### src/rtl/led_trail_gen.sv
// LED trail generator: a lit head steps across NUM_LEDS outputs at a programmable
// rate and leaves a PWM-faded tail behind it, in either wrap or bounce mode.
module led_trail_gen #(
   parameter  int NUM_LEDS  = 12,
   parameter  int PWM_BITS  = 4,
   parameter  int TRAIL_LEN = 4,
   parameter  int STEP_DIV  = 2500000,
   localparam int HW        = (NUM_LEDS > 1) ? $clog2(NUM_LEDS) : 1
) (
   input  logic                clk,
   input  logic                resetn,
   input  logic                en,
   input  logic                mode,
   output logic [NUM_LEDS-1:0] led,
   output logic [HW-1:0]       head,
   output logic                dir,
   output logic                step
);

   localparam int MAX   = 2**PWM_BITS - 1;
   localparam int DECAY = MAX / TRAIL_LEN;
   localparam int PRW   = (STEP_DIV > 1) ? $clog2(STEP_DIV) : 1;

   localparam logic [PWM_BITS-1:0] MAX_V     = PWM_BITS'(MAX);
   localparam logic [PWM_BITS-1:0] DECAY_V   = PWM_BITS'(DECAY);
   localparam logic [HW-1:0]       LAST_IDX  = HW'(NUM_LEDS - 1);
   localparam logic [PRW-1:0]      PRESC_TOP = PRW'(STEP_DIV - 1);

   logic [PRW-1:0]      presc_q, presc_d;
   logic                tick;
   logic                tick_q;
   logic                step_q;
   logic [HW-1:0]       head_q, head_d;
   logic                dir_q, dir_d;
   logic [PWM_BITS-1:0] pwm_q;
   logic [PWM_BITS-1:0] bright_q [NUM_LEDS];
   logic [PWM_BITS-1:0] bright_d [NUM_LEDS];
   logic [NUM_LEDS-1:0] led_q, led_d;

   assign tick = en && (presc_q == PRESC_TOP);

   always_comb begin
      // NOTE: every output of a combinational block gets a default first, so no path can infer a latch.
      presc_d = presc_q;
      if (en) begin
         presc_d = (presc_q == PRESC_TOP) ? '0 : presc_q + 1'b1;
      end
   end

   // Head movement: wrap always runs upward; bounce reverses at either end without dwelling.
   always_comb begin
      head_d = head_q;
      dir_d  = dir_q;
      if (tick) begin
         if (NUM_LEDS == 1) begin
            head_d = '0;
            dir_d  = 1'b0;
         end else if (!mode) begin
            dir_d  = 1'b0;
            head_d = (head_q == LAST_IDX) ? '0 : head_q + 1'b1;
         end else if (!dir_q) begin
            if (head_q == LAST_IDX) begin
               dir_d  = 1'b1;
               head_d = head_q - 1'b1;
            end else begin
               head_d = head_q + 1'b1;
            end
         end else begin
            if (head_q == '0) begin
               dir_d  = 1'b0;
               head_d = HW'(1);
            end else begin
               head_d = head_q - 1'b1;
            end
         end
      end
   end

   always_comb begin
      for (int i = 0; i < NUM_LEDS; i++) begin
         bright_d[i] = bright_q[i];
         if (tick) begin
            if (HW'(i) == head_d) begin
               bright_d[i] = MAX_V;
            end else begin
               bright_d[i] = (bright_q[i] > DECAY_V) ? bright_q[i] - DECAY_V : '0;
            end
         end
         led_d[i] = (bright_q[i] == MAX_V) | (pwm_q < bright_q[i]);
      end
   end

   // NOTE: sequential state uses non-blocking assignments so every register samples pre-edge values.
   always_ff @(posedge clk or negedge resetn) begin
      if (!resetn) begin
         presc_q <= '0;
         tick_q  <= 1'b0;
         step_q  <= 1'b0;
         head_q  <= '0;
         dir_q   <= 1'b0;
         pwm_q   <= '0;
         led_q   <= '0;
         // NOTE: the brightness array is pattern state, not scratch storage, so it is reset like any register.
         for (int i = 0; i < NUM_LEDS; i++) begin
            bright_q[i] <= (i == 0) ? MAX_V : '0;
         end
      end else begin
         presc_q  <= presc_d;
         tick_q   <= tick;
         step_q   <= tick_q;
         head_q   <= head_d;
         dir_q    <= dir_d;
         pwm_q    <= pwm_q + 1'b1;
         led_q    <= led_d;
         bright_q <= bright_d;
      end
   end

   assign led  = led_q;
   assign head = head_q;
   assign dir  = dir_q;
   assign step = step_q;

endmodule

### config.mk
export PLATFORM = asap7
export DESIGN_NAME = led_trail_gen
export DESIGN_NICKNAME = d
export VERILOG_FILES = /design/src/rtl/led_trail_gen.sv
export SDC_FILE = /design/constraint.sdc
export NUM_CORES = 1
export LEC_CHECK = 0
export ABC_AREA = 1
export BUFFER_PORTS_ARGS = -buffer_cell BUFx4_ASAP7_75t_R
export CAP_MARGIN = 20
export CORE_MARGIN = 1.5
export CORE_UTILIZATION = 60
export CORNER = TC
export DETAILED_ROUTE_END_ITERATION = 8
export GPL_ROUTABILITY_DRIVEN = 1
export PLACE_DENSITY_LB_ADDON = 0.1
export RECOVER_POWER = 25
export REMOVE_ABC_BUFFERS = 1
export SETUP_SLACK_MARGIN = 50.0
export SLEW_MARGIN = 20
export SYNTH_ARGS = -nofsm -noshare
export SYNTH_HDL_FRONTEND = slang
export SYNTH_SLANG_ARGS = --single-unit
### constraint.sdc
# times in ps, capacitances in fF
create_clock -name clk -period 395 [get_ports clk]
set_input_delay 19.75 -clock clk [delete_from_list [all_inputs] [get_ports clk]]
set_output_delay 19.75 -clock clk [all_outputs]
set_load 3 [all_outputs]
# Word-level counts from Yosys, hierarchy flattened
# Cells that the tools add are included.
# word_totals
reg_bits	93
word_cells	134
# classes
n_addsub	16
magnitude_cmp	24
eq_ne	25
muxes	35
bitwise_logic	12
reduce_logical	3
# ops
operator	n
$mux 4	30
$eq 4x4->1 const B	13
$gt 4x2->1 const B	12
$lt 4x4->1	12
$sub 4x2->4 const B	12
$add 22x1->22 const B	1
$eq 22x22->1 const B	1
$mux 22	1
$eq 3x4->1 const A	4
$eq 4x4->1 const A	4
$or 1x1->1	12
$add 4x1->4 const B	2
$eq 2x4->1 const A	2
$logic_not 4->1	2
$eq 1x4->1 const A	1
$mux 1	4
$sub 4x1->4 const B	1
$logic_and 1x1->1	1

# Depth between registers and ports, before layout
# Gate-level depths: netlist of run 1.
# logic_depth
word_depth	7
depth_mapped	11

# Least setup slack after synthesis of run 1
# Ideal clock, no wire load.
# synth_timing
path_type	register to register
start	reg presc_q[18]
end	reg bright_q[2] in the netlist's numbering
setup_time_ps	28.3
t_arrival_ps	283.7
path_slack_ps	82.9
path_stages_with_launch	10
path_buffers	2
synth_period_minus_slack_ps	312.1
path_cell_list	DFFASRHQNx1 -> NOR2x2 -> NAND3x2 -> NOR2x2 -> NAND2x2 -> BUFx6f -> BUFx2 -> OAI21x1 -> OA21x2 -> OAI21x1
# synth_via
elab_chain_cells	5
# synth_lines
item	line_no	source
start, declared	29	logic [PRW-1:0] presc_q, presc_d;
start signal, assigned	108	presc_q <= presc_d;
$eq 22x22->1 (*)	40	assign tick = en && (presc_q == PRESC_TOP);
$logic_and 1x1->1 (*)	40	
$mux 4	54	if (tick) begin
$eq 4x4->1	83	if (HW'(i) == head_d) begin
$mux 4	83	
end signal, assigned by index	105	bright_q[i] <= (i == 0) ? MAX_V : '0;
end signal, assigned	115	bright_q <= bright_d;
end, declared	36	logic [PWM_BITS-1:0] bright_q [NUM_LEDS];
# Every way passes the cells marked *; elsewhere a longest branch is shown, timed or not.
# A chain may end at the register's enable or synchronous reset.

# Worst setup path in the final report of run 1
# layout_timing
start	reg presc_q[9]
end	reg bright_q[2] in the netlist's numbering
# layout_via
elab_chain_cells	5
# layout_lines
item	line_no	source
$eq 22x22->1	40	
$logic_and 1x1->1	40	
$mux 4	54	
named net head_d[0]	33	logic [HW-1:0] head_q, head_d;
$eq 4x4->1	83	
$mux 4	83	
# The timed path passes the listed nets, and every way through them passes these cells.

==> run_results.csv, run 1 <==
group,metric,value,unit
worst_setup_path,crit_slowest_cell,"DFFASRHQNx1",
timing,setup-violations-final,0,
floorplan,die_w,15.3,um
worst_setup_path,startpoint_type,"register",
status,status,"complete, but fails checks",
grt,grt_pass1_vias,5579,
worst_setup_path,worstPathRequired,443,ps
grt,grt_pass1_wl,2580,um
timing,timing.final.max_slew_violations,80,
route,drt_iter0_drc,118,
clock_tree,cts_buffers,9,
clock_tree,cts.sinks,93,
logic_synthesis,synth_top_area_share,39.1,%
logic_synthesis,synthTopCellsByCount,"INVx1, DFFASRHQNx1, NOR2x1",
cells_and_area,num-nets-final,794,
worst_setup_path,path_buf_inv,1,
status,violations,"slew limit",
clock_tree,htree_levels,3,
route,drtPass1Iterations,3,
timing,fin_crit,330,ps
grt,grt_usage,8.43,%
timing,final.period_utilization,83.6,%
clock_tree,clock_latency,67,ps
timing,tightest_slew,357,ps
power,power,0.000485,W
timing,timing.final.ws_setup,64.9,ps
logic_synthesis,yosys-top-cells-area,"DFFASRHQNx1, OAI21x1, NOR2x1",
clock_tree,root_buffer,"BUFx4",
power,p_per_area,4820,mW/mm2
floorplan,io_pins,22,
power,ir_drop,1890,uV
placement,io_buffers,21,
logic_synthesis,yosysUniqueCellTypes,36,
worst_setup_path,worst_setup_path_end_kind,"register",
route,remaining_drc_errors,0,
route,wl_per_cell,1.73,um
grt,overflow,0,
worst_setup_path,cp_common_cell,"NAND2x2",
floorplan,fp-row-count,44,
worst_setup_path,critical-path-top-delay-family,"simple AND/OR/NAND/NOR gates",
logic_synthesis,netlist_instances,660,
timing,fmax,3.03,GHz
worst_setup_path,cpPeakStageDelay,81,ps
placement,dp_cells,853,
cells_and_area,area_delta_synth_final,11.5,%
logic_synthesis,synth.most_common_cell,"INVx1",
logic_synthesis,synth_ff_type,"DFFASRHQNx1",
floorplan,coreArea,145,um2
timing,final.setup_skew,5.70,ps
logic_synthesis,ys_ff_latch,93,
floorplan,die_area,233,um2
floorplan,die_y,15.3,um
worst_setup_path,critPathArrivalTime,378,ps
placement,hpwl,1110,um
route,final_antenna_net_count,0,
logic_synthesis,ys_seq_area_share,39.1,%
logic_synthesis,yosys_warnings,1,
worst_hold_path,hp-class,"in2reg",
power,leakage,84.6,nW
timing,slew_headroom,-11.5,%
logic_synthesis,async_flop_share,100,%
timing,finalHoldViolations,0,
run,cap_violations,0,
worst_setup_path,path_class,"reg2reg",
cells_and_area,final_core_util,69.3,%
cells_and_area,drive_above_1_share,23.4,%
logic_synthesis,avgSynthCellArea,0.137,um2
worst_setup_path,crit_chain,"AND2x2 -> NAND2x1 -> NOR3x2 -> NAND2x2 -> XOR2x2 -> INVx4 -> NOR2x2 -> NAND2x2 -> OAI21x1",
grt,grt_start_max_net_pins,80,
route,num_vias,5894,
worst_setup_path,cp_max_fo,8,
logic_synthesis,synth_area,90.1,um2
route,via_per_inst,6.67,
clock_tree,cts_tree,"built",
cells_and_area,antenna_cells,0,
clock_tree,cts_buffer_depth,2,
logic_synthesis,yosys.area.top_type,"DFFASRHQNx1",
floorplan,initial_core_util,62.2,%
route,wirelength,1520,um
placement,globalplace.congestion,0.553,
cells_and_area,final_cells,883,
clock_tree,clk_pin_slew_worst_paths,30,ps
placement,post-place-ws,43.0,ps
timing,rsz0062_at_grt,"no",
## cells in the final DEF (no fill, tap or decap), types with 25 or more instances in the layout
master / n
DFFASRHQNx1: 93
AND2x2: 25
TIEHIx1: 93
NAND2x1: 61
AND3x1: 26
NOR2x1: 64
BUFx4: 29
AO21x1: 42
OAI21x1: 55
INVx1: 105
## where the power goes
| group | internal, W | leakage (nW) | switching (W) | total [W] |
|---|---|---|---|---|
| clock | 0.0000681 | 2.12 | 0.0000983 | 0.000166 |
| sequential | 0.000217 | 15.7 | 0.0000180 | 0.000235 |
| combinational | 0.0000354 | 66.7 | 0.0000477 | 0.0000832 |
## logic make-up (layout without fill, tap and decap cells)
| group | count (synthesis) | after routing | synth area share, % |
|---|---|---|---|
| and+or+nand+nor | 235 | 235 | 26.3 |
| adders and majority gates | 24 | 24 | 3.49 |
| xor gates and xnor gates | 16 | 16 | 2.85 |
| DFF | 93 | 93 | 39.1 |
| buffers and inverters | 131 | 174 | 8.19 |
| AOI/OAI and AO/OA | 160 | 160 | 20.0 |
| other | 1 | 93 | 0.0485 |
## tightest hold or removal path, delay by kind of cell
kind | cells | cell delay [ps]
AOI/OAI and AO/OA | 2 | 36
buffers and inverters | 2 | 35
## registers in the layout, indices dropped and copies added, names as in the netlist
name	count
bright_q	48
presc_q	22
led	12
head	4
pwm_q	4
dir	1
step	1
tick_q	1
## layer usage
layer / vias to the layer above / wire [um] / global-route usage, %
M6: 0 / 0 / 0
M5: 0 / 26 / 2.14
M7: - / 0 / 0
M1: 2283 / - / -
M3: 278 / 800 / 17.5
M2: 3305 / 579 / 19.6
M4: 28 / 117 / 1.59
## final timing paths
path,from,to,slack [ps],depth (start not counted)
max,presc_q[9],bright_q[2],65,9
min,mode,dir,8,4
max reg2reg,presc_q[9],bright_q[2],65,9
min reg2reg,tick_q,step,46,1
max in group asynchronous,resetn,bright_q[44],208,2
min in group asynchronous,resetn,bright_q[2],44,2
## metrics by stage
stage               setup TNS [ps]  hold slack, ps  area (um2)
finish                           0            7.58         101
global route                     0            4.95         101
CTS                              0            5.43        99.4
detailed placement               0            47.6        97.5
global placement                 0            47.1        97.5
floorplan                    -3616           -6.92        91.9
## area by class of cell
cell class                      instances  area (um2)
Multi-Input combinational cell        435        47.4
Fill cell                             737        44.5
Sequential cell                        93        35.3
Inverter                              113        5.09
Timing Repair Buffer                   45        4.36
Tie cell                               93        4.07
Tap cell                               88        2.57
Clock buffer                           12        1.37
Clock inverter                          4       0.365
## timing repair
item / CTS / global route
endpoints found under the hold margin: 76 / 0
hold buffers: 2 / 0
setup buffers: 0 / 12
endpoints found under the setup margin: 8 / 48
gates cloned: 0 / 0
pin swaps: 0 / 5
resized for setup: 2 / 3
(Power assumes the default switching activity.)
==> inputs of run 2 (changes only) <==
Settings changed: CORE_UTILIZATION 60 to 57.
Clock period 395 ps to 300 ps, I/O delays scaled along.
==> run 2 against run 1 <==
- the flow finishes with violations (slew limit, setup timing)
- maximum frequency is 7.4% higher
- count of clock-buffer cells in the layout is 3 higher
- combinational power is 97% higher
- power is 47% higher
- hold slack worse by 3.2 ps
- utilization is 1.0 points higher
- critical path depth is 1 higher
- worst setup slack worse by 72 ps
- highest routed layer unchanged
==> run_results.csv, run 2 (synthesis results as in run 1) <==
group,metric,value,unit
status,status,"complete, but fails checks",
status,violations,"slew limit, setup timing",
floorplan,die_y,15.6,um
timing,final.setup_skew,5.16,ps
worst_setup_path,worst_setup_path_end_kind,"register",
timing,slew_headroom,-9.88,%
floorplan,die_area,243,um2
route,drtPass1Iterations,3,
cells_and_area,multiInputGateArea,48.7,um2
timing,setup-violations-final,43,
worst_hold_path,hp-class,"in2reg",
route,remaining_drc_errors,0,
route,wl_m2,583,um
cells_and_area,antenna_cells,0,
cells_and_area,layout.area.seq,35.3,um2
worst_setup_path,cp_max_fo,4,
cells_and_area,drive_above_1_share,32.1,%
clock_tree,cts.sinks,93,
clock_tree,htree_levels,3,
floorplan,coreArea,156,um2
timing,setup_tns,-108,ps
worst_setup_path,worstPathRequired,358,ps
timing,timing.final.ws_setup,-7.29,ps
cells_and_area,area_delta_synth_final,21.5,%
floorplan,fp-row-count,46,
clock_tree,clock_latency,66,ps
route,drt_iter0_drc,104,
power,leakage,104,nW
route,wl_m3,874,um
route,final_antenna_net_count,0,
floorplan,initial_core_util,57.9,%
clock_tree,cts_buffers,9,
grt,grt_usage,8.22,%
grt,grt_pass1_vias,5875,
placement,post-place-ws,-21.6,ps
grt,grt_start_max_net_pins,71,
route,num_vias,6193,
placement,placedInstanceArea,103,um2
clock_tree,cts_buffer_depth,2,
route,route.m4.wl,126,um
cells_and_area,final_cell_area,109,um2
timing,rsz0062_at_grt,"yes",
grt,grt_pass1_wl,2660,um
clock_tree,root_buffer,"BUFx4",
route,wirelength,1610,um
clock_tree,clk_pin_slew_worst_paths,27,ps
timing,finalHoldViolations,0,
route,wl_per_cell,1.68,um
timing,tightest_slew,352,ps
timing,timing.hold.ws,4.43,ps
cells_and_area,fillers,792,
route,via_per_inst,6.48,
worst_setup_path,path_class,"reg2reg",
timing,fin_crit,307,ps
power,ir_drop,2510,uV
placement,globalplace.congestion,0.542,
power,p_per_area,6490,mW/mm2
floorplan,die_w,15.6,um
clock_tree,cts_tree,"built",
floorplan,io_pins,22,
cells_and_area,largest_reg_flops,48,
worst_setup_path,critPathArrivalTime,365,ps
cells_and_area,layout_commonest_cell,"INVx1",
placement,io_buffers,21,
timing,fmax,3.25,GHz
placement,hpwl,1160,um
timing,timing.final.max_slew_violations,71,
cells_and_area,num-nets-final,863,
run,cap_violations,0,
cells_and_area,top_register,"bright_q",
cells_and_area,final_core_util,70.4,%
grt,overflow,0,
timing,final.period_utilization,102,%
worst_setup_path,startpoint_type,"register",
cells_and_area,final_cell_mix,"INVx1, DFFASRHQNx1, TIEHIx1",
-- run 2: changes by cell type in the layout (fill, tap and decap cells not counted), moves of 3 or more --
cell | before | now
AND3x4 | 0 | 3
BUFx12f | 0 | 3
BUFx3 | 20 | 73
BUFx6f | 1 | 12
INVx1 | 105 | 98
INVx2 | 7 | 13
NAND2x1 | 61 | 55
NAND2x2 | 16 | 22
NOR2x1 | 64 | 58
NOR2x2 | 14 | 20
-- run 2: path summary, 6_finish.rpt --
check	startpoint	end	slack, ps	depth (start not counted)
setup / recovery	head[0]	bright_q[8]	-7	10
hold / removal	en	presc_q[0]	4	3
setup reg to reg	head[0]	bright_q[8]	-7	10
hold reg to reg	tick_q	step	46	1
max in group asynchronous	resetn	bright_q[45]	113	3
min in group asynchronous	resetn	tick_q	34	3
-- run 2: where the power goes --
group | switching (W) | internal, W | leakage (nW)
sequential | 0.0000163 | 0.000286 | 15.7
clock | 0.000121 | 0.000123 | 2.64
combinational | 0.0000865 | 0.0000779 | 85.2
-- run 2: final cells by class --
cell class | instances | area share [%]
tie | 93 | 3.72
inverter | 113 | 4.75
clock buffer | 15 | 1.78
sequential | 93 | 32.2
multi-input combinational | 435 | 44.5
clock inverter | 1 | 0.0799
timing repair buffer | 114 | 10.5
tap | 92 | 2.45
-- run 2: per-stage QoR --
stage | power [W] | std cells
global placement | 0.000452 | 910
detailed placement | 0.000455 | 910
CTS | 0.000706 | 947
floorplan | 0.000405 | 734
finish | 0.000711 | 956
global route | 0.000735 | 956
-- run 2: repair_timing --
action	CTS	global route
resized for setup	24	25
setup endpoints to repair	67	67
pin swaps	46	50
hold buffers	4	0
setup buffers	17	9
endpoints found under the hold margin	71	0
-- run 2: layer usage --
metal  part of all wire [%]  GRT usage [%]
M2                       36           18.4
M3                       54           17.8
M4                      7.8           1.40
M5                      1.4           2.03
M6                        0              0
M7                        0              0
-- run 2: worst max-delay path: stages (launching register included) --
cell and delay [ps]:
DFFASRHQNx1 75, BUFx6f 27, NOR2x2 14, INVx2 12, OR3x1 30, NAND2x1 16
NAND2x1 14, AOI21x1 28, NOR2x2 34, NAND2x2 30, AOI21x1 16
==> inputs of run 3 (changes only) <==
Settings changed: ABC_AREA 1 to not set, CORE_UTILIZATION 57 to 56, GPL_TIMING_DRIVEN set to 0, PLACE_DENSITY set to 0.78, PLACE_DENSITY_LB_ADDON 0.1 to not set.
==> run 3 against run 2 <==
- the flow still finishes with violations (slew limit, setup timing)
- first-iteration DRC count increased by 57%
- sequential share of layout area grew 1.4 points
- register-to-register slack got worse by 51 ps
- combinational power increased by 23%
- largest power group unchanged
==> run_results.csv, run 3 <==
group,metric,value,unit
status,status,"complete, but fails checks",
status,violations,"slew limit, setup timing",
cells_and_area,antenna_cells,0,
timing,timing.final.ws_setup,-58.6,ps
placement,globalplace.congestion,0.546,
cells_and_area,area_delta_synth_final,26.3,%
worst_setup_path,r2r-start,"presc_q[3]",
floorplan,coreArea,144,um2
logic_synthesis,synth.most_common_cell,"DFFASRHQNx1",
worst_setup_path,startpoint_type,"register",
clock_tree,clock_latency,68,ps
timing,final.period_utilization,120,%
worst_setup_path,ff2ff_setup_slack,-59,ps
route,drt_iter0_drc,163,
floorplan,io_pins,22,
timing,slew_headroom,-29.4,%
worst_hold_path,min_from,"en",
clock_tree,cts_buffers,9,
logic_synthesis,synth_ff_type,"DFFASRHQNx1",
grt,grt_usage,9.36,%
route,wl_per_cell,1.97,um
logic_synthesis,ys_seq_area_share,42.5,%
cells_and_area,final_cells,904,
route,drtPass1Iterations,4,
worst_setup_path,worst_setup_path_end_kind,"register",
timing,timing.final.max_slew_violations,94,
power,leakage,107,nW
timing,timing.hold.ws,5.21,ps
logic_synthesis,avgSynthCellArea,0.136,um2
worst_setup_path,critPathArrivalTime,407,ps
logic_synthesis,yosys_warnings,1,
placement,io_buffers,21,
cells_and_area,largest_reg_flops,48,
power,power,0.000773,W
timing,final.setup_skew,5.18,ps
clock_tree,cts.sinks,93,
clock_tree,cts_buffer_depth,2,
worst_setup_path,worstPathRequired,348,ps
power,p_per_area,7380,mW/mm2
logic_synthesis,synthAdderAreaFrac,3.32,%
route,wirelength,1780,um
worst_setup_path,r2r_end,"bright_q[23]",
floorplan,die_area,230,um2
clock_tree,htree_levels,3,
timing,fmax,2.79,GHz
clock_tree,root_buffer,"BUFx4",
timing,tightest_slew,414,ps
cells_and_area,final_cell_mix,"DFFASRHQNx1, TIEHIx1, INVx1",
route,remaining_drc_errors,0,
logic_synthesis,synth_xor_area_share,3.52,%
worst_setup_path,cp_max_fo,5,
logic_synthesis,synth_compound_gate_area_share,17.9,%
grt,grt_pass1_wl,2820,um
logic_synthesis,yosys.area.top_type,"DFFASRHQNx1",
timing,rsz0062_at_grt,"yes",
floorplan,die_y,15.2,um
logic_synthesis,synthTopCellsByCount,"DFFASRHQNx1, INVx1, AO21x1",
floorplan,fp-row-count,44,
grt,grt_pass1_vias,5895,
floorplan,initial_core_util,57.5,%
grt,grt_start_max_net_pins,94,
placement,hpwl,1070,um
worst_hold_path,hold_path_end,"presc_q[2]",
run,cap_violations,0,
clock_tree,clk_pin_slew_worst_paths,27,ps
placement,placedInstanceArea,91.0,um2
worst_hold_path,holdPathStages,4,
cells_and_area,final_cell_area,105,um2
floorplan,die_w,15.2,um
logic_synthesis,netlist_instances,609,
power,ir_drop,2950,uV
logic_synthesis,ys_ff_latch,93,
logic_synthesis,synth_area,82.9,um2
logic_synthesis,yosys-top-cells-area,"DFFASRHQNx1, AO21x1, NAND2x1",
route,final_antenna_net_count,0,
timing,finalHoldViolations,0,
worst_hold_path,hp-class,"in2reg",
clock_tree,cts_tree,"built",
cells_and_area,drive_above_1_share,36.6,%
logic_synthesis,synthSimpleGateAreaFrac,26.9,%
route,num_vias,6433,
logic_synthesis,async_flop_share,100,%
timing,setup_tns,-2526,ps
logic_synthesis,yosysUniqueCellTypes,30,
cells_and_area,num-nets-final,815,
placement,dp_cells,795,
grt,overflow,0,
worst_setup_path,path_class,"reg2reg",
route,via_per_inst,7.12,
timing,fin_crit,359,ps
logic_synthesis,synth_top_area_share,42.5,%
timing,setup-violations-final,58,
logic_synthesis,synth_comb_area_leader,"simple AND/OR/NAND/NOR gates",
cells_and_area,top_register,"bright_q",
worst_setup_path,reg2regPathDepth,8,
-- run 3: cell count changes in the layout (fill, tap and decap cells not counted), sizes merged, moves of 10 or more --
cell   previous run  this run
NOR2             78        32
OAI21            55        14
NAND2            77        40
INV             114        81
OR3               6        33
AO21             42        63
AOI22            24         3
OR2               4        20
OR4               1        16
AND4              3        16
OA21             14        27
AND2             25        37
OA211             0        11
AOI21            24        14
-- run 3: per-layer routing --
| metal | track usage, % | vias to the layer above | routed length [um] |
|---|---|---|---|
| M1 | - | 2384 | - |
| M2 | 19.5 | 3540 | 563 |
| M3 | 21.4 | 467 | 983 |
| M4 | 1.63 | 42 | 199 |
| M5 | 2.51 | 0 | 33 |
| M6 | 0 | 0 | 0 |
| M7 | 0 | - | 0 |
-- run 3: how the worst max path moves through the flow --
stage	from	to	slack [ps]	cells past startpoint
finish	presc_q[3]	bright_q[23]	-59	8
global route	presc_q[5]	bright_q[23]	-65	9
detailed placement	presc_q[2]	bright_q[7]	-200	8
floorplan	presc_q[2]	bright_q[13]	-126	8
global placement	presc_q[2]	bright_q[1]	-197	8
CTS	presc_q[3]	bright_q[7]	-57	8
-- run 3: worst max-delay path: stages, from the launching register on --
cell	delay, ps
DFFASRHQNx1	66
OR3x1	36
OR3x1	35
OR4x2	58
BUFx6f	26
OR3x1	28
AND3x2	28
OR3x1	43
NAND2x1	19
-- run 3: where the power goes --
group	total [W]	switching [W]	internal, W	leakage [nW]
Clock	0.000213	0.000128	0.0000843	2.01
Sequential	0.000359	0.0000216	0.000338	17.7
Combinational	0.000202	0.0000916	0.000110	87.2
Total	0.000773	0.000241	0.000532	107
-- run 3: per-stage QoR --
step | setup slack, ps | utilization [%]
2_1_floorplan | -126 | -
3_3_place_gp | -197 | 62.5
3_5_place_dp | -200 | 63.1
4_1_cts | -56.6 | 71.2
5_1_grt | -65.0 | 72.6
6_report | -58.6 | 72.6
-- run 3: cell families (layout without fill, tap and decap cells) --
family                   count (synthesis)  count (layout)
buffers and inverters                   96             211
other                                    1              93
XOR/XNOR                                18              18
flip-flops                              93              93
adder cells (fa/ha/maj)                 21              21
AND/OR/NAND/NOR                        237             237
AO/OA/AOI/OAI                          143             143
-- run 3: what timing repair did --
| action | in CTS | in global routing |
|---|---|---|
| setup endpoints to repair | 86 | 71 |
| resized for setup | 61 | 16 |
| hold buffers | 5 | 0 |
| setup buffers | 73 | 14 |
| cloned | 1 | 0 |
| endpoints found under the hold margin | 37 | 0 |
| pin swaps | 56 | 28 |
-- run 3: layout make-up --
cell class | count | area [um2]
Timing Repair Buffer | 119 | 13.4
Sequential cell | 93 | 35.3
Timing Repair inverter | 1 | 0.117
Inverter | 75 | 3.40
Clock buffer | 11 | 1.27
Tie cell | 93 | 4.07
Fill cell | 673 | 39.6
Multi-Input combinational cell | 419 | 44.3
Clock inverter | 5 | 0.408
Tap cell | 88 | 2.57
